`src/rtl/mem_arb_pkg.sv`:
```
// Shared types and defaults for the memory port arbiter: FSM state encoding,
// default buffer/burst sizes and the fixed refill counter width.
package mem_arb_pkg;

  typedef enum logic [1:0] {
    IDLE,
    DRAIN,
    REFILL
  } arb_state_t;

  localparam int unsigned BURST_LEN_DEF  = 16;
  localparam int unsigned WBUF_DEPTH_DEF = 4;
  localparam int unsigned CNT_W          = 5;

endpackage

```
`src/rtl/write_buffer_fifo.sv`:
```
// Write-through buffer: an in-order address/data FIFO that also reports whether
// any occupied entry falls inside the 16-word block named by match_tag.
module write_buffer_fifo
  import mem_arb_pkg::*;
#(
  parameter int unsigned ADDR_WIDTH = 32,
  parameter int unsigned WORD_WIDTH = 32,
  parameter int unsigned DEPTH      = WBUF_DEPTH_DEF,
  localparam int unsigned PTR_W     = $clog2(DEPTH)
) (
  input  logic                  clk,
  input  logic                  rst,
  input  logic                  push,
  input  logic [ADDR_WIDTH-1:0] push_addr,
  input  logic [WORD_WIDTH-1:0] push_data,
  input  logic                  pop,
  output logic [ADDR_WIDTH-1:0] head_addr,
  output logic [WORD_WIDTH-1:0] head_data,
  output logic                  full,
  output logic                  empty,
  output logic [PTR_W:0]        count,
  input  logic [ADDR_WIDTH-5:0] match_tag,
  output logic                  match_hit
);

  logic [ADDR_WIDTH-1:0] addr_mem [DEPTH];
  logic [WORD_WIDTH-1:0] data_mem [DEPTH];
  logic [PTR_W-1:0]      wr_ptr;
  logic [PTR_W-1:0]      rd_ptr;
  logic [PTR_W-1:0]      slot;
  logic                  do_push;
  logic                  do_pop;

  assign full      = (count == (PTR_W+1)'(DEPTH));
  assign empty     = (count == '0);
  // A push while full is only legal when the head leaves in the same cycle.
  assign do_push   = push && (!full || pop);
  assign do_pop    = pop && !empty;
  assign head_addr = addr_mem[rd_ptr];
  assign head_data = data_mem[rd_ptr];

  always_ff @(posedge clk or negedge rst) begin
    if (!rst) begin
      wr_ptr <= '0;
      rd_ptr <= '0;
      count  <= '0;
    end else begin
      if (do_push) wr_ptr <= wr_ptr + 1'b1;
      if (do_pop)  rd_ptr <= rd_ptr + 1'b1;
      case ({do_push, do_pop})
        2'b10:   count <= count + 1'b1;
        2'b01:   count <= count - 1'b1;
        default: ;
      endcase
    end
  end

  // NOTE: storage is deliberately left out of reset; count/pointers alone say
  // which slots hold live data, and an unreset array maps onto plain RAM/flops.
  always_ff @(posedge clk) begin
    if (do_push) begin
      addr_mem[wr_ptr] <= push_addr;
      data_mem[wr_ptr] <= push_data;
    end
  end

  // NOTE: outputs of always_comb get a default before any branch so no latch is inferred.
  always_comb begin
    match_hit = 1'b0;
    slot      = rd_ptr;
    for (int i = 0; i < int'(DEPTH); i++) begin
      slot = rd_ptr + PTR_W'(i);
      if (((PTR_W+1)'(i) < count) && (addr_mem[slot][ADDR_WIDTH-1:4] == match_tag))
        match_hit = 1'b1;
    end
  end

endmodule

```
`src/rtl/mem_port_arbiter.sv`:
```
// Arbitrates one main-memory port between buffered write-through traffic and
// 16-word cache refill bursts, holding refills back while they would read stale data.
module mem_port_arbiter
  import mem_arb_pkg::*;
#(
  parameter int unsigned ADDR_WIDTH = 32,
  parameter int unsigned WORD_WIDTH = 32,
  parameter int unsigned WBUF_DEPTH = WBUF_DEPTH_DEF,
  parameter int unsigned BURST_LEN  = BURST_LEN_DEF
) (
  input  logic                  clk,
  input  logic                  rst,
  input  logic                  refill_req,
  input  logic [ADDR_WIDTH-1:0] refill_addr,
  output logic [WORD_WIDTH-1:0] refill_data,
  output logic                  refill_data_valid,
  output logic [3:0]            refill_word_idx,
  output logic                  refill_done,
  input  logic                  wr_valid,
  output logic                  wr_ready,
  input  logic [ADDR_WIDTH-1:0] wr_addr,
  input  logic [WORD_WIDTH-1:0] wr_data,
  output logic                  wbuf_empty,
  output logic [ADDR_WIDTH-1:0] memory_addr,
  output logic                  memory_write_en,
  output logic [WORD_WIDTH-1:0] memory_write_data,
  output logic                  memory_read_addr_valid,
  input  logic                  memory_read_ready,
  input  logic                  memory_read_valid,
  input  logic [WORD_WIDTH-1:0] memory_read_data
);

  localparam int unsigned PTR_W = $clog2(WBUF_DEPTH);

  arb_state_t            state;
  logic [ADDR_WIDTH-5:0] base;
  logic [CNT_W-1:0]      issue_cnt;
  logic [CNT_W-1:0]      fill_cnt;
  logic [ADDR_WIDTH-1:0] head_addr;
  logic [WORD_WIDTH-1:0] head_data;
  logic                  fifo_full;
  logic                  fifo_empty;
  logic [PTR_W:0]        fifo_count;
  logic                  raw_hit;
  logic                  unused_addr_bits;

  assign unused_addr_bits = ^refill_addr[3:0];
  assign wr_ready         = !fifo_full;
  assign wbuf_empty       = (fifo_count == '0);

  write_buffer_fifo #(
    .ADDR_WIDTH(ADDR_WIDTH),
    .WORD_WIDTH(WORD_WIDTH),
    .DEPTH     (WBUF_DEPTH)
  ) u_wbuf (
    .clk      (clk),
    .rst      (rst),
    .push     (wr_valid && wr_ready),
    .push_addr(wr_addr),
    .push_data(wr_data),
    .pop      (state == DRAIN),
    .head_addr(head_addr),
    .head_data(head_data),
    .full     (fifo_full),
    .empty    (fifo_empty),
    .count    (fifo_count),
    .match_tag(refill_addr[ADDR_WIDTH-1:4]),
    .match_hit(raw_hit)
  );

  // NOTE: all state and registered outputs use <= so every branch sees the
  // pre-edge values, independent of statement order.
  always_ff @(posedge clk or negedge rst) begin
    if (!rst) begin
      state                  <= IDLE;
      base                   <= '0;
      issue_cnt              <= '0;
      fill_cnt               <= '0;
      refill_data            <= '0;
      refill_data_valid      <= 1'b0;
      refill_word_idx        <= '0;
      refill_done            <= 1'b0;
      memory_addr            <= '0;
      memory_write_en        <= 1'b0;
      memory_write_data      <= '0;
      memory_read_addr_valid <= 1'b0;
    end else begin
      memory_write_en        <= 1'b0;
      memory_read_addr_valid <= 1'b0;
      refill_data_valid      <= 1'b0;
      refill_done            <= 1'b0;
      case (state)
        IDLE: begin
          // Refill wins unless an older buffered write targets the same block.
          if (refill_req && !raw_hit) begin
            state     <= REFILL;
            base      <= refill_addr[ADDR_WIDTH-1:4];
            issue_cnt <= '0;
            fill_cnt  <= '0;
          end else if (!fifo_empty) begin
            state <= DRAIN;
          end
        end
        DRAIN: begin
          memory_addr       <= head_addr;
          memory_write_data <= head_data;
          memory_write_en   <= 1'b1;
          state             <= IDLE;
        end
        REFILL: begin
          if (fill_cnt == CNT_W'(BURST_LEN)) begin
            state     <= IDLE;
            issue_cnt <= '0;
            fill_cnt  <= '0;
          end else begin
            if ((issue_cnt < CNT_W'(BURST_LEN)) && memory_read_ready) begin
              memory_addr            <= {base, issue_cnt[3:0]};
              memory_read_addr_valid <= 1'b1;
              issue_cnt              <= issue_cnt + 1'b1;
            end
            if (memory_read_valid) begin
              refill_data       <= memory_read_data;
              refill_data_valid <= 1'b1;
              refill_word_idx   <= fill_cnt[3:0];
              fill_cnt          <= fill_cnt + 1'b1;
              if (fill_cnt == CNT_W'(BURST_LEN - 1)) refill_done <= 1'b1;
            end
          end
        end
        default: state <= IDLE;
      endcase
    end
  end

endmodule

```
`config.mk`:
```
export PLATFORM = asap7
export DESIGN_NAME = mem_port_arbiter
export DESIGN_NICKNAME = d
export VERILOG_FILES = /design/src/rtl/mem_arb_pkg.sv /design/src/rtl/write_buffer_fifo.sv /design/src/rtl/mem_port_arbiter.sv
export SDC_FILE = /design/constraint.sdc
export NUM_CORES = 1
export LEC_CHECK = 0
export ABC_CLOCK_PERIOD_IN_PS = 780
export BUFFER_PORTS_ARGS = -buffer_cell BUFx2_ASAP7_75t_R
export CAP_MARGIN = 10
export CORE_ASPECT_RATIO = 0.8
export CORE_MARGIN = 2
export CORE_UTILIZATION = 45
export CORNER = WC
export DETAILED_ROUTE_END_ITERATION = 12
export PLACE_DENSITY = 0.71
export SETUP_SLACK_MARGIN = 20.0
export SYNTH_ARGS = -nofsm -noshare
export SYNTH_HDL_FRONTEND = slang
export SYNTH_SLANG_ARGS = --single-unit
```
`constraint.sdc`:
```
# times in ps, capacitances in fF
create_clock -name clk -period 780 [get_ports clk]
set_clock_uncertainty 15 [all_clocks]
set_input_delay 39 -clock clk [delete_from_list [all_inputs] [get_ports clk]]
set_output_delay 39 -clock clk [all_outputs]
set_load 5 [all_outputs]
```
==> summary.txt, run 1 <==
Place
  • Final HPWL DP: roughly 6100 um
  • Placed cells: about 3,200
  • # port buffers: around 240
  • Routability cong.: 0.611

Logic synthesis
  • Share of the synthesized area in the top cell type: between 20% and 30%
  • Largest family of logic cells by synthesized area: compound AO/OA/AOI/OAI gates
  • Simple logic cell fraction of the synthesized area: 23.4%
  • Area leader, netlist: DFFHQNx1
  • Xor and xnor area share after synthesis: ~2.9%
  • Synth warn: 1
  • Fraction of registers with async set or reset after synthesis: between 30% and 40%
  • Register bit total from synthesis: 407
  • Syn Area/Cell: 0.126 um^2
  • Yosys cell types: 39
  • Top FF cell, synth: DFFHQNx1
  • Compound-gate portion of the synthesized area: 25.8%
  • Mapped Area: 333 um^2
  • Area contributors post-synth: DFFHQNx1, DFFASRHQNx1, AO21x1, NOR2x1, NAND2x1
  • Seq/Total Area, Yosys: 39.6%
  • Cells after Synth: approximately 2,600
  • Adder-Cell Fraction of Synth Area: 0%

GRT
  • Gr usage total: 10.3%
  • GRT M3 Usage: 20.1%
  • Gr busiest metal: M2
  • M4 Use GR: 2.41%
  • Largest net degree at the start of global routing: 75
  • Total grt overflow: 0
  • First-pass GRT wire length: 13,200 um
  • Vias in the first global route: 24,300
  • Grt M2 use: 26.2%

Route
  • Routed len/inst: between 2 and 2.5 um
  • Initial DRT Pass Iterations: 4
  • Post-route antenna net violation count: 0
  • M3 WL post-DR: ~4000 um
  • Vias: 27,100
  • M2 WL: 3460 um
  • M4 wire len: 1070 um
  • Wirelength, routed: 8780 um
  • Remaining DRCs: 0
  • Starting DRT DRC Count: 699
  • Via/cell ratio: 7.32

Timing
  • Final setup violation count: 0
  • Worst-Margin Slew: 259 ps
  • Fmax: between 1 and 1.5 GHz
  • Hold Fails Final Rpt: 0
  • Final Max Tran Viols: 0
  • Period Utilization, post-route: 99.7%
  • Max_slew headroom: 19.2%
  • Final min period: between 700 and 800 ps
  • RSZ-0062 raised after global routing: true

Floorplan
  • Core area: 729 um^2
  • Die Y: 28.3 um
  • Starting Density: 45.7%
  • Die extent in x: 34.4 um
  • Die area: 976 um^2
  • I/O pin total: 240
  • Core Rows: 89

Setup path
  • Buf/Inv on CP: 5
  • Worst Path Required: 888 ps
  • Worst Setup End Kind: register
  • Critical path peak fanout: 11
  • Family with the most delay on the worst path: compound AO/OA/AOI/OAI gates
  • Max stage delay cell, worst path: DFFASRHQNx1
  • CP cell instances: BUFx6f, BUFx12f, BUFx4f, NAND2x1, OA211x2, AOI21x1, AO222x2, OR5x1, OR4x1, OA222x2, NAND3x2, BUFx6f, BUFx12f, NAND2x2, OA21x2
  • Max stage delay on crit path: approximately 93 ps
  • Critical Path Start Type: register
  • WS Path Type: register to register
  • WP data arrival: between 800 and 900 ps

Final layout
  • Share of cells above drive strength 1: 39.2%
  • Final std cells w/o fill: 3,699
  • Synthesis-to-finish area growth: 23.1%
  • Most common cell after layout, fill and taps aside: BUFx2
  • Nets: 3,594
  • Final cell utilization of the core: 56.3%
  • Antenna Cells: 0
  • Most frequent cells in the layout: BUFx2, AO21x1, NOR2x1

Pwr
  • VDD IR max: roughly 3100 uV
  • Leak Pwr: 4360 nW
  • Tot Pwr: 3.63 mW
  • Power Density: 8850 nW/um^2

Clock network
  • Clock latency on the worst-skew pair: 136 ps
  • CTS tree: done
  • Clk root buf: BUFx8
  • H-tree depth: 1
  • CTS Sinks: 407
  • Worst-path clk slew: between 20 and 30 ps
  • Cts bufs inserted: 23
  • Deepest clock path buffer count: 3

Min path
  • Worst Hold Class: input port to register

Job
  • Max cap viols: 0

Run status
  • Status: finished, final reports clean
[flip-flops by register name, indices dropped and copies added (netlist names), 3 cells and up]
register           count
refill_word_idx        4
u_wbuf.count           3
issue_cnt              5
memory_addr           32
u_wbuf.data_mem      128
u_wbuf.addr_mem      128
base                  28
memory_write_data     32
refill_data           32
fill_cnt               5
[through the flow]
step / hold slack [ps] / instance area (um^2) / setup TNS (ps) / setup WS (ps)
after detailed placement: 50.7 / 359 / -22.9 / -7.36
after global routing: 0.621 / 410 / -157 / -10.6
after CTS: 0.203 / 409 / 0 / 7.71
after floorplan: -4.25 / 340 / 0 / 56.2
after global placement: 51.4 / 359 / 0 / 3.04
final: 8.75 / 410 / 0 / 2.57
[metal layers]
| metal | part of all wire [%] | vias to the layer above |
|---|---|---|
| M1 | - | 10300 |
| M7 | 0 | - |
| M3 | 46 | 1869 |
| M5 | 2.8 | 3 |
| M2 | 39 | 14700 |
| M4 | 12 | 180 |
| M6 | 0.091 | 0 |
[worst min-delay path: cells and delay by family]
| family | cells | cell delay, ps |
|---|---|---|
| buffers and inverters | 4 | 109 |
| AO/OA/AOI/OAI | 1 | 32 |
[cell families after synthesis]
logic type             Yosys count
AO/OA/AOI/OAI                  834
XOR/XNOR                        61
buffers and inverters          480
flip-flops                     407
other                            1
AND/OR/NAND/NOR                865
[synth_stat cells, types with 2 or more instances]
cell type    instances
AO21x1             402
NOR2x1             335
INVx1              278
DFFHQNx1           256
NAND2x1            211
BUFx2              170
DFFASRHQNx1        151
OA211x2            151
OA21x2             120
AND2x2             112
AND3x1              78
AOI21x1             71
OR3x1               61
XNOR2x2             60
AO22x1              25
BUFx3               22
OR4x1               21
OR5x1               21
AO221x1             17
OAI21x1             17
NOR3x1              16
OAI22x1             10
AOI211x1             9
OR2x2                8
BUFx6f               6
AO222x2              3
AO32x1               3
AOI22x1              2
BUFx4f               2
[worst paths after layout]
check	slack, ps	depth (start not counted)	from	end
worst max-delay path	3	15	u_wbuf.rd_ptr[1]	base[19]
worst min-delay path	9	5	wr_addr[25]	u_wbuf.addr_mem[2][25]
worst max register to register	3	15	u_wbuf.rd_ptr[1]	base[19]
worst min register to register	88	2	refill_data[18]	refill_data[18]
max in group asynchronous	651	6	rst	memory_addr[15]
min in group asynchronous	16	5	rst	memory_addr[17]
[timing repair]
action	4_1_cts	5_1_grt
endpoints found under the setup margin	38	39
hold buffers	452	4
hold endpoints to repair	398	4
pin swaps	17	19
setup buffers	20	2
cloned	15	1
[power by group]
group / switching [mW] / internal [mW] / total, mW
clock: 0.169 / 0.208 / 0.377
sequential: 0.199 / 0.916 / 1.12
combinational: 1.06 / 1.08 / 2.14
[layout make-up]
type | count | area, um^2
inverters | 280 | 12.4
fillers | 3599 | 319
tie cells | 151 | 6.60
repair buffers | 837 | 67.9
clock inverters | 6 | 0.481
clock buffers | 35 | 9.65
flip-flops and latches | 407 | 132
well taps | 223 | 6.50
multi-input cells | 1760 | 175
No activity file was read; power rests on OpenSTA's default activity.
==> run 2, diff against run 1 <==
ABC_CLOCK_PERIOD_IN_PS = 710   (was 780)
CORE_MARGIN = default   (was 2)
PLACE_DENSITY = 0.73   (was 0.71)
SETUP_SLACK_MARGIN = 2.0   (was 20.0)
clock period = 710 ps   (was 780 ps; I/O delays follow)
==> summary.txt, run 2 (synthesis results as in run 1) <==
Route
  • Initial DRT Pass Iterations: 4 (unchanged)
  • Vias: 27,900 (was 27,100)
  • Starting DRT DRC Count: 625 (was 699)
  • Routed len/inst: 2.30 um (was 2.37 um)
  • Post-route antenna net violation count: 0 (unchanged)
  • Via/cell ratio: 7.23 (was 7.32)
  • Remaining DRCs: 0 (unchanged)
  • Wirelength, routed: 8880 um (was 8780 um)

Timing
  • Final setup violation count: 40 (was 0)
  • Worst-Margin Slew: 261 ps (was 259 ps)
  • RSZ-0062 raised after global routing: true (unchanged)
  • Period Utilization, post-route: 111% (was 99.7%)
  • Fmax: 1.27 GHz (was 1.29 GHz)
  • Hold Fails Final Rpt: 1 (was 0)
  • Max_slew headroom: 18.5% (was 19.2%)
  • Final min period: 785 ps (was 777 ps)
  • Final Max Tran Viols: 0 (unchanged)
  • Worst setup margin: -75.0 ps (was 2.57 ps)
  • Fin Hold WS: -4.09 ps (was 8.75 ps)

Floorplan
  • I/O pin total: 240 (unchanged)
  • Die extent in x: 32.4 um (was 34.4 um)
  • Die area: 854 um^2 (was 976 um^2)
  • Core area: 729 um^2 (unchanged)
  • Starting Density: 45.7% (unchanged)
  • Core Rows: 89 (unchanged)
  • Die Y: 26.3 um (was 28.3 um)

Pwr
  • Pint: 2.50 mW (was 2.20 mW)
  • Sequential share of power: 29.7% (was 30.7%)
  • VDD IR max: 3430 uV (was 3120 uV)
  • Clk pwr share: 10.6% (was 10.4%)
  • P_sw: 1.61 mW (was 1.43 mW)
  • Sw frac: 39.0% (was 39.3%)
  • Power Density: 9740 nW/um^2 (was 8850 nW/um^2)
  • Comb power frac: 59.7% (was 58.9%)
  • Leak Pwr: 4540 nW (was 4360 nW)

Final layout
  • Synthesis-to-finish area growth: 26.8% (was 23.1%)
  • Final cell utilization of the core: 57.9% (was 56.3%)
  • Largest registers: u_wbuf.addr_mem: 128 flops, u_wbuf.data_mem: 128 flops (unchanged)
  • Most frequent cells in the layout: BUFx2, AO21x1, NOR2x1 (unchanged)
  • Nets: 3,749 (was 3,594)
  • Share of cells above drive strength 1: 41.5% (was 39.2%)
  • Most common cell after layout, fill and taps aside: BUFx2 (unchanged)
  • Antenna Cells: 0 (unchanged)
  • Fillers: 3,570 (was 3,599)

Run status
  • Status: finished, violations left (was finished, final reports clean)
  • Failing checks: negative hold slack, negative setup slack

Setup path
  • WS Path Type: register to register (unchanged)
  • Critical path peak fanout: 7 (was 11)
  • Critical Path Start Type: register (unchanged)
  • R2R setup slack: -75 ps (was 3 ps)
  • Worst Setup End Kind: register (unchanged)
  • WP data arrival: 893 ps (was 886 ps)
  • Worst Path Required: 818 ps (was 888 ps)

GRT
  • Gr usage total: 12.1% (was 10.3%)
  • Total grt overflow: 0 (unchanged)
  • Largest net degree at the start of global routing: 78 (was 75)
  • Vias in the first global route: 25,100 (was 24,300)
  • First-pass GRT wire length: 13,400 um (was 13,200 um)

Job
  • Max cap viols: 0 (unchanged)

Clock network
  • H-tree depth: 1 (unchanged)
  • Cts bufs inserted: 24 (was 23)
  • Worst-path clk slew: 26 ps (was 27 ps)
  • CTS Sinks: 407 (unchanged)
  • Clock latency on the worst-skew pair: 141 ps (was 136 ps)
  • Deepest clock path buffer count: 3 (unchanged)
  • Clk root buf: BUFx8 (unchanged)
  • CTS tree: done (unchanged)

Place
  • Final HPWL DP: 6160 um (was 6070 um)
  • # port buffers: 235 (unchanged)
  • Routability cong.: 0.636 (was 0.611)

Min path
  • Worst Hold Class: input port to asynchronous set/reset pin (was input port to register)
==> run 2: cell types whose count changed in the layout (fill, tap and decap cells not counted), sizes merged <==
cell     delta
INV         +1
CKINVDC     +2
BUF       +154
==> run 2: critical path, stage by stage (launching register included) <==
cell and delay [ps]:
DFFASRHQNx1 101, BUFx3 49, BUFx12f 34, BUFx12f 30, AND2x4 28, AO21x1 45
AND3x1 33, OR5x1 81, OR4x1 62, OR4x1 54, OA222x2 66, NAND3x2 38
BUFx6f 39, BUFx12f 27, BUFx12f 23, NAND2x1 10, OA21x2 26
==> run 2: power groups by stage <==
stage	clock (mW)	combinational [mW]	sequential, mW
floorplan	0	1.83	1.20
global placement	0	2.21	1.23
detailed placement	0	2.24	1.23
CTS	0.440	2.41	1.22
global route	0.456	2.55	1.23
finish	0.437	2.45	1.22
==> run 2: layout make-up <==
cell class / instances / area [um^2] / area share [%]
multi-input cells: 1760 / 174 / 41.2
flip-flops and latches: 407 / 132 / 31.2
repair buffers: 990 / 79.2 / 18.7
inverters: 280 / 12.4 / 2.94
clock buffers: 36 / 10.2 / 2.41
tie cells: 151 / 6.60 / 1.56
well taps: 223 / 6.50 / 1.54
clock inverters: 8 / 1.28 / 0.304
repair inverters: 1 / 0.102 / 0.0242
==> run 2: metrics by stage <==
step	instances	setup TNS, ps	area, um^2	power [mW]	setup WS [ps]
after global routing	3856	-2824	422	4.24	-83.1
after CTS	3844	-2126	421	4.07	-63.7
after detailed placement	3270	-2725	367	3.47	-80.9
after global placement	3270	-2250	367	3.44	-66.5
final	3856	-2600	422	4.11	-75.0
after floorplan	2798	-1.41	340	3.03	-1.41
==> run 2: path summary, 6_finish.rpt <==
path / cells past startpoint / end / from
max: 16 / base[11] / u_wbuf.rd_ptr[1]
min: 5 / memory_addr[5] / rst
max reg2reg: 16 / base[11] / u_wbuf.rd_ptr[1]
min reg2reg: 1 / refill_done / fill_cnt[4]
max in group asynchronous: 5 / memory_write_en / rst
min in group clk: 5 / u_wbuf.addr_mem[1][10] / wr_addr[10]
==> run 2: what timing repair did <==
action,in CTS,in global routing
hold endpoints to repair,407,11
setup endpoints to repair,40,40
hold buffers,505,8
setup buffers,13,4
pin swaps,23,14
gates cloned,12,2
==> run 2: per-layer routing <==
| metal | GRT usage [%] | wire length, um | vias to the layer above |
|---|---|---|---|
| M4 | 3.12 | 1180 | 200 |
| M5 | 1.72 | 202 | 0 |
| M7 | 0 | 0 | - |
| M6 | 0 | 0 | 0 |
| M2 | 30.5 | 3370 | 15100 |
| M3 | 23.6 | 4130 | 1967 |
| M1 | - | - | 10600 |
==> run 3, diff against run 2 <==
CORE_UTILIZATION = 50   (was 45)
PLACE_DENSITY = 0.79   (was 0.73)
==> summary.txt, run 3 (synthesis results as in run 1) <==
GRT
  • Largest net degree at the start of global routing: 90 (was 78)
  • Vias in the first global route: 25,400 (was 25,100)
  • Total grt overflow: 0 (unchanged)
  • First-pass GRT wire length: 13,200 um (was 13,400 um)
  • Gr usage total: 13.0% (was 12.1%)

Final layout
  • Synthesis-to-finish area growth: 24.9% (was 26.8%)
  • Antenna Cells: 0 (unchanged)
  • Fillers: 3,122 (was 3,570)
  • Final std cells w/o fill: 3,788 (was 3,856)
  • Sequential Area: 132 um^2 (unchanged)
  • Multi-input gate area: 174 um^2 (about the same)
  • Most frequent cells in the layout: BUFx2, AO21x1, NOR2x1 (unchanged)
  • Largest registers: u_wbuf.addr_mem: 128 flops, u_wbuf.data_mem: 128 flops (unchanged)
  • Share of cells above drive strength 1: 40.5% (was 41.5%)
  • Most common cell after layout, fill and taps aside: BUFx2 (unchanged)
  • Nets: 3,694 (was 3,749)

Pwr
  • Comb power frac: 60.0% (was 59.7%)
  • Sw frac: 39.3% (was 39.0%)
  • Leak Pwr: 4440 nW (was 4540 nW)
  • Pint: 2.45 mW (was 2.50 mW)
  • Power Density: 9720 nW/um^2 (was 9740 nW/um^2)
  • P_sw: 1.59 mW (was 1.61 mW)
  • Clk pwr share: 9.8% (was 10.6%)
  • Sequential share of power: 30.2% (was 29.7%)
  • VDD IR max: 3340 uV (was 3430 uV)

Floorplan
  • Core area: 662 um^2 (was 729 um^2)
  • Core Rows: 85 (was 89)
  • Die extent in x: 30.9 um (was 32.4 um)
  • Die Y: 25.1 um (was 26.3 um)
  • I/O pin total: 240 (unchanged)
  • Starting Density: 50.4% (was 45.7%)
  • Die area: 774 um^2 (was 854 um^2)

Timing
  • Final setup violation count: 39 (was 40)
  • Final Max Tran Viols: 28 (was 0)
  • RSZ-0062 raised after global routing: true (unchanged)
  • Final min period: 775 ps (was 785 ps)
  • Max_slew headroom: -4.42% (was 18.5%)
  • Fmax: 1.29 GHz (was 1.27 GHz)
  • Worst-Margin Slew: 334 ps (was 261 ps)
  • Fin Hold WS: 4.68 ps (was -4.09 ps)
  • Period Utilization, post-route: 109% (was 111%)
  • Worst setup margin: -65.0 ps (was -75.0 ps)
  • Hold Fails Final Rpt: 0 (was 1)

Setup path
  • WS Path Type: register to register (unchanged)
  • Max stage delay on crit path: 100 ps (was 101 ps)
  • Max stage delay cell, worst path: DFFASRHQNx1 (unchanged)
  • Critical Path Start Type: register (unchanged)
  • WP data arrival: 855 ps (was 893 ps)
  • Worst Path Required: 790 ps (was 818 ps)
  • Worst Setup End Kind: register (unchanged)
  • CP cell instances: BUFx3, BUFx12f, BUFx12f, AND2x2, AOI21x1, BUFx2, OAI22x1, OR4x1, OR4x1, OR5x1, OA21x2, NAND2x2, AO221x1, AO221x1 (was BUFx3, BUFx12f, BUFx12f, AND2x4, AO21x1, AND3x1, OR5x1, OR4x1, OR4x1, OA222x2, NAND3x2, BUFx6f, BUFx12f, BUFx12f, NAND2x1, OA21x2)
  • Critical path peak fanout: 21 (was 7)

Place
  • # port buffers: 235 (unchanged)
  • Final HPWL DP: 5990 um (was 6160 um)
  • Routability cong.: 0.648 (was 0.636)
  • Placed cells: 3,251 (was 3,270)

Route
  • Via/cell ratio: 7.33 (was 7.23)
  • M3 WL post-DR: 3980 um (was 4130 um)
  • Vias: 27,800 (was 27,900)
  • Initial DRT Pass Iterations: 4 (unchanged)
  • Remaining DRCs: 0 (unchanged)
  • Routed len/inst: 2.28 um (was 2.30 um)
  • M4 wire len: 1270 um (was 1180 um)
  • M2 WL: 3110 um (was 3370 um)
  • Post-route antenna net violation count: 0 (unchanged)
  • Wirelength, routed: 8630 um (was 8880 um)
  • Top Layer Used: M6 (was M5)
  • Starting DRT DRC Count: 768 (was 625)

Clock network
  • CTS tree: done (unchanged)
  • Deepest clock path buffer count: 3 (unchanged)
  • Cts bufs inserted: 23 (was 24)
  • Clk root buf: BUFx8 (unchanged)
  • H-tree depth: 1 (unchanged)
  • CTS Sinks: 407 (unchanged)
  • Worst-path clk slew: 25 ps (was 26 ps)
  • Clock latency on the worst-skew pair: 135 ps (was 141 ps)

Run status
  • Status: finished, violations left (unchanged)
  • Failing checks: max-slew violations, negative setup slack (was negative hold slack, negative setup slack)

Job
  • Max cap viols: 0 (unchanged)

Min path
  • Worst Hold Class: input port to register (was input port to asynchronous set/reset pin)
==> run 3: critical path: cells and delay by family, from the launching register on <==
kind | cells | cell delay, ps
compound gates | 5 | 202
buf+inv | 4 | 153
flops | 1 | 100
simple gates | 5 | 258
==> run 3: area by class of cell <==
type / count / area share [%]
clock buffer: 32 / 2.09
clock inverter: 8 / 0.245
inverter: 280 / 3.04
multi-input combinational: 1760 / 41.9
sequential: 407 / 31.7
tap: 213 / 1.49
tie: 151 / 1.59
timing repair buffer: 936 / 18.0
timing repair inverter: 1 / 0.0245
==> run 3: through the flow <==
step | instance area [um^2] | setup slack (ps) | power [mW] | TNS, ps | util, %
after floorplan | 340 | -1.41 | 3.03 | -1.41 | -
after global placement | 366 | -55.4 | 3.42 | -1907 | 55.3
after detailed placement | 366 | -64.5 | 3.46 | -2090 | 55.3
after CTS | 416 | -49.7 | 4.00 | -1632 | 62.8
after global routing | 416 | -70.9 | 4.17 | -2541 | 62.9
final | 416 | -65.0 | 4.05 | -2246 | 62.9
==> run 3: per-layer routing <==
metal,up-vias,global-route usage [%]
M7,-,0
M6,0,0
M5,4,2.41
M4,275,3.82
M3,2138,25.3
M2,14800,32.0
M1,10500,-
==> run 3: what timing repair did <==
action	4_1_cts	5_1_grt
hold buffers	468	5
endpoints found under the setup margin	40	40
endpoints found under the hold margin	402	9
pin swaps	17	7
cloned	5	0
setup buffers	19	0
==> run 3: path summary, 6_finish.rpt <==
kind / from / to / slack [ps] / cells after the start
max: u_wbuf.rd_ptr[1] / issue_cnt[1] / -65 / 14
min: wr_addr[28] / u_wbuf.addr_mem[0][28] / 5 / 5
max reg2reg: u_wbuf.rd_ptr[1] / issue_cnt[1] / -65 / 14
min reg2reg: refill_data[23] / refill_data[23] / 87 / 2
max in group asynchronous: rst / memory_write_data[1] / 549 / 6
min in group asynchronous: rst / fill_cnt[4] / 18 / 5
==> run 3: power groups by stage <==
stage,Combinational (mW),Sequential (mW),Clock (mW)
2_1_floorplan,1.83,1.20,0
3_3_place_gp,2.20,1.23,0
3_5_place_dp,2.23,1.23,0
4_1_cts,2.39,1.22,0.397
5_1_grt,2.52,1.24,0.412
6_report,2.43,1.22,0.395
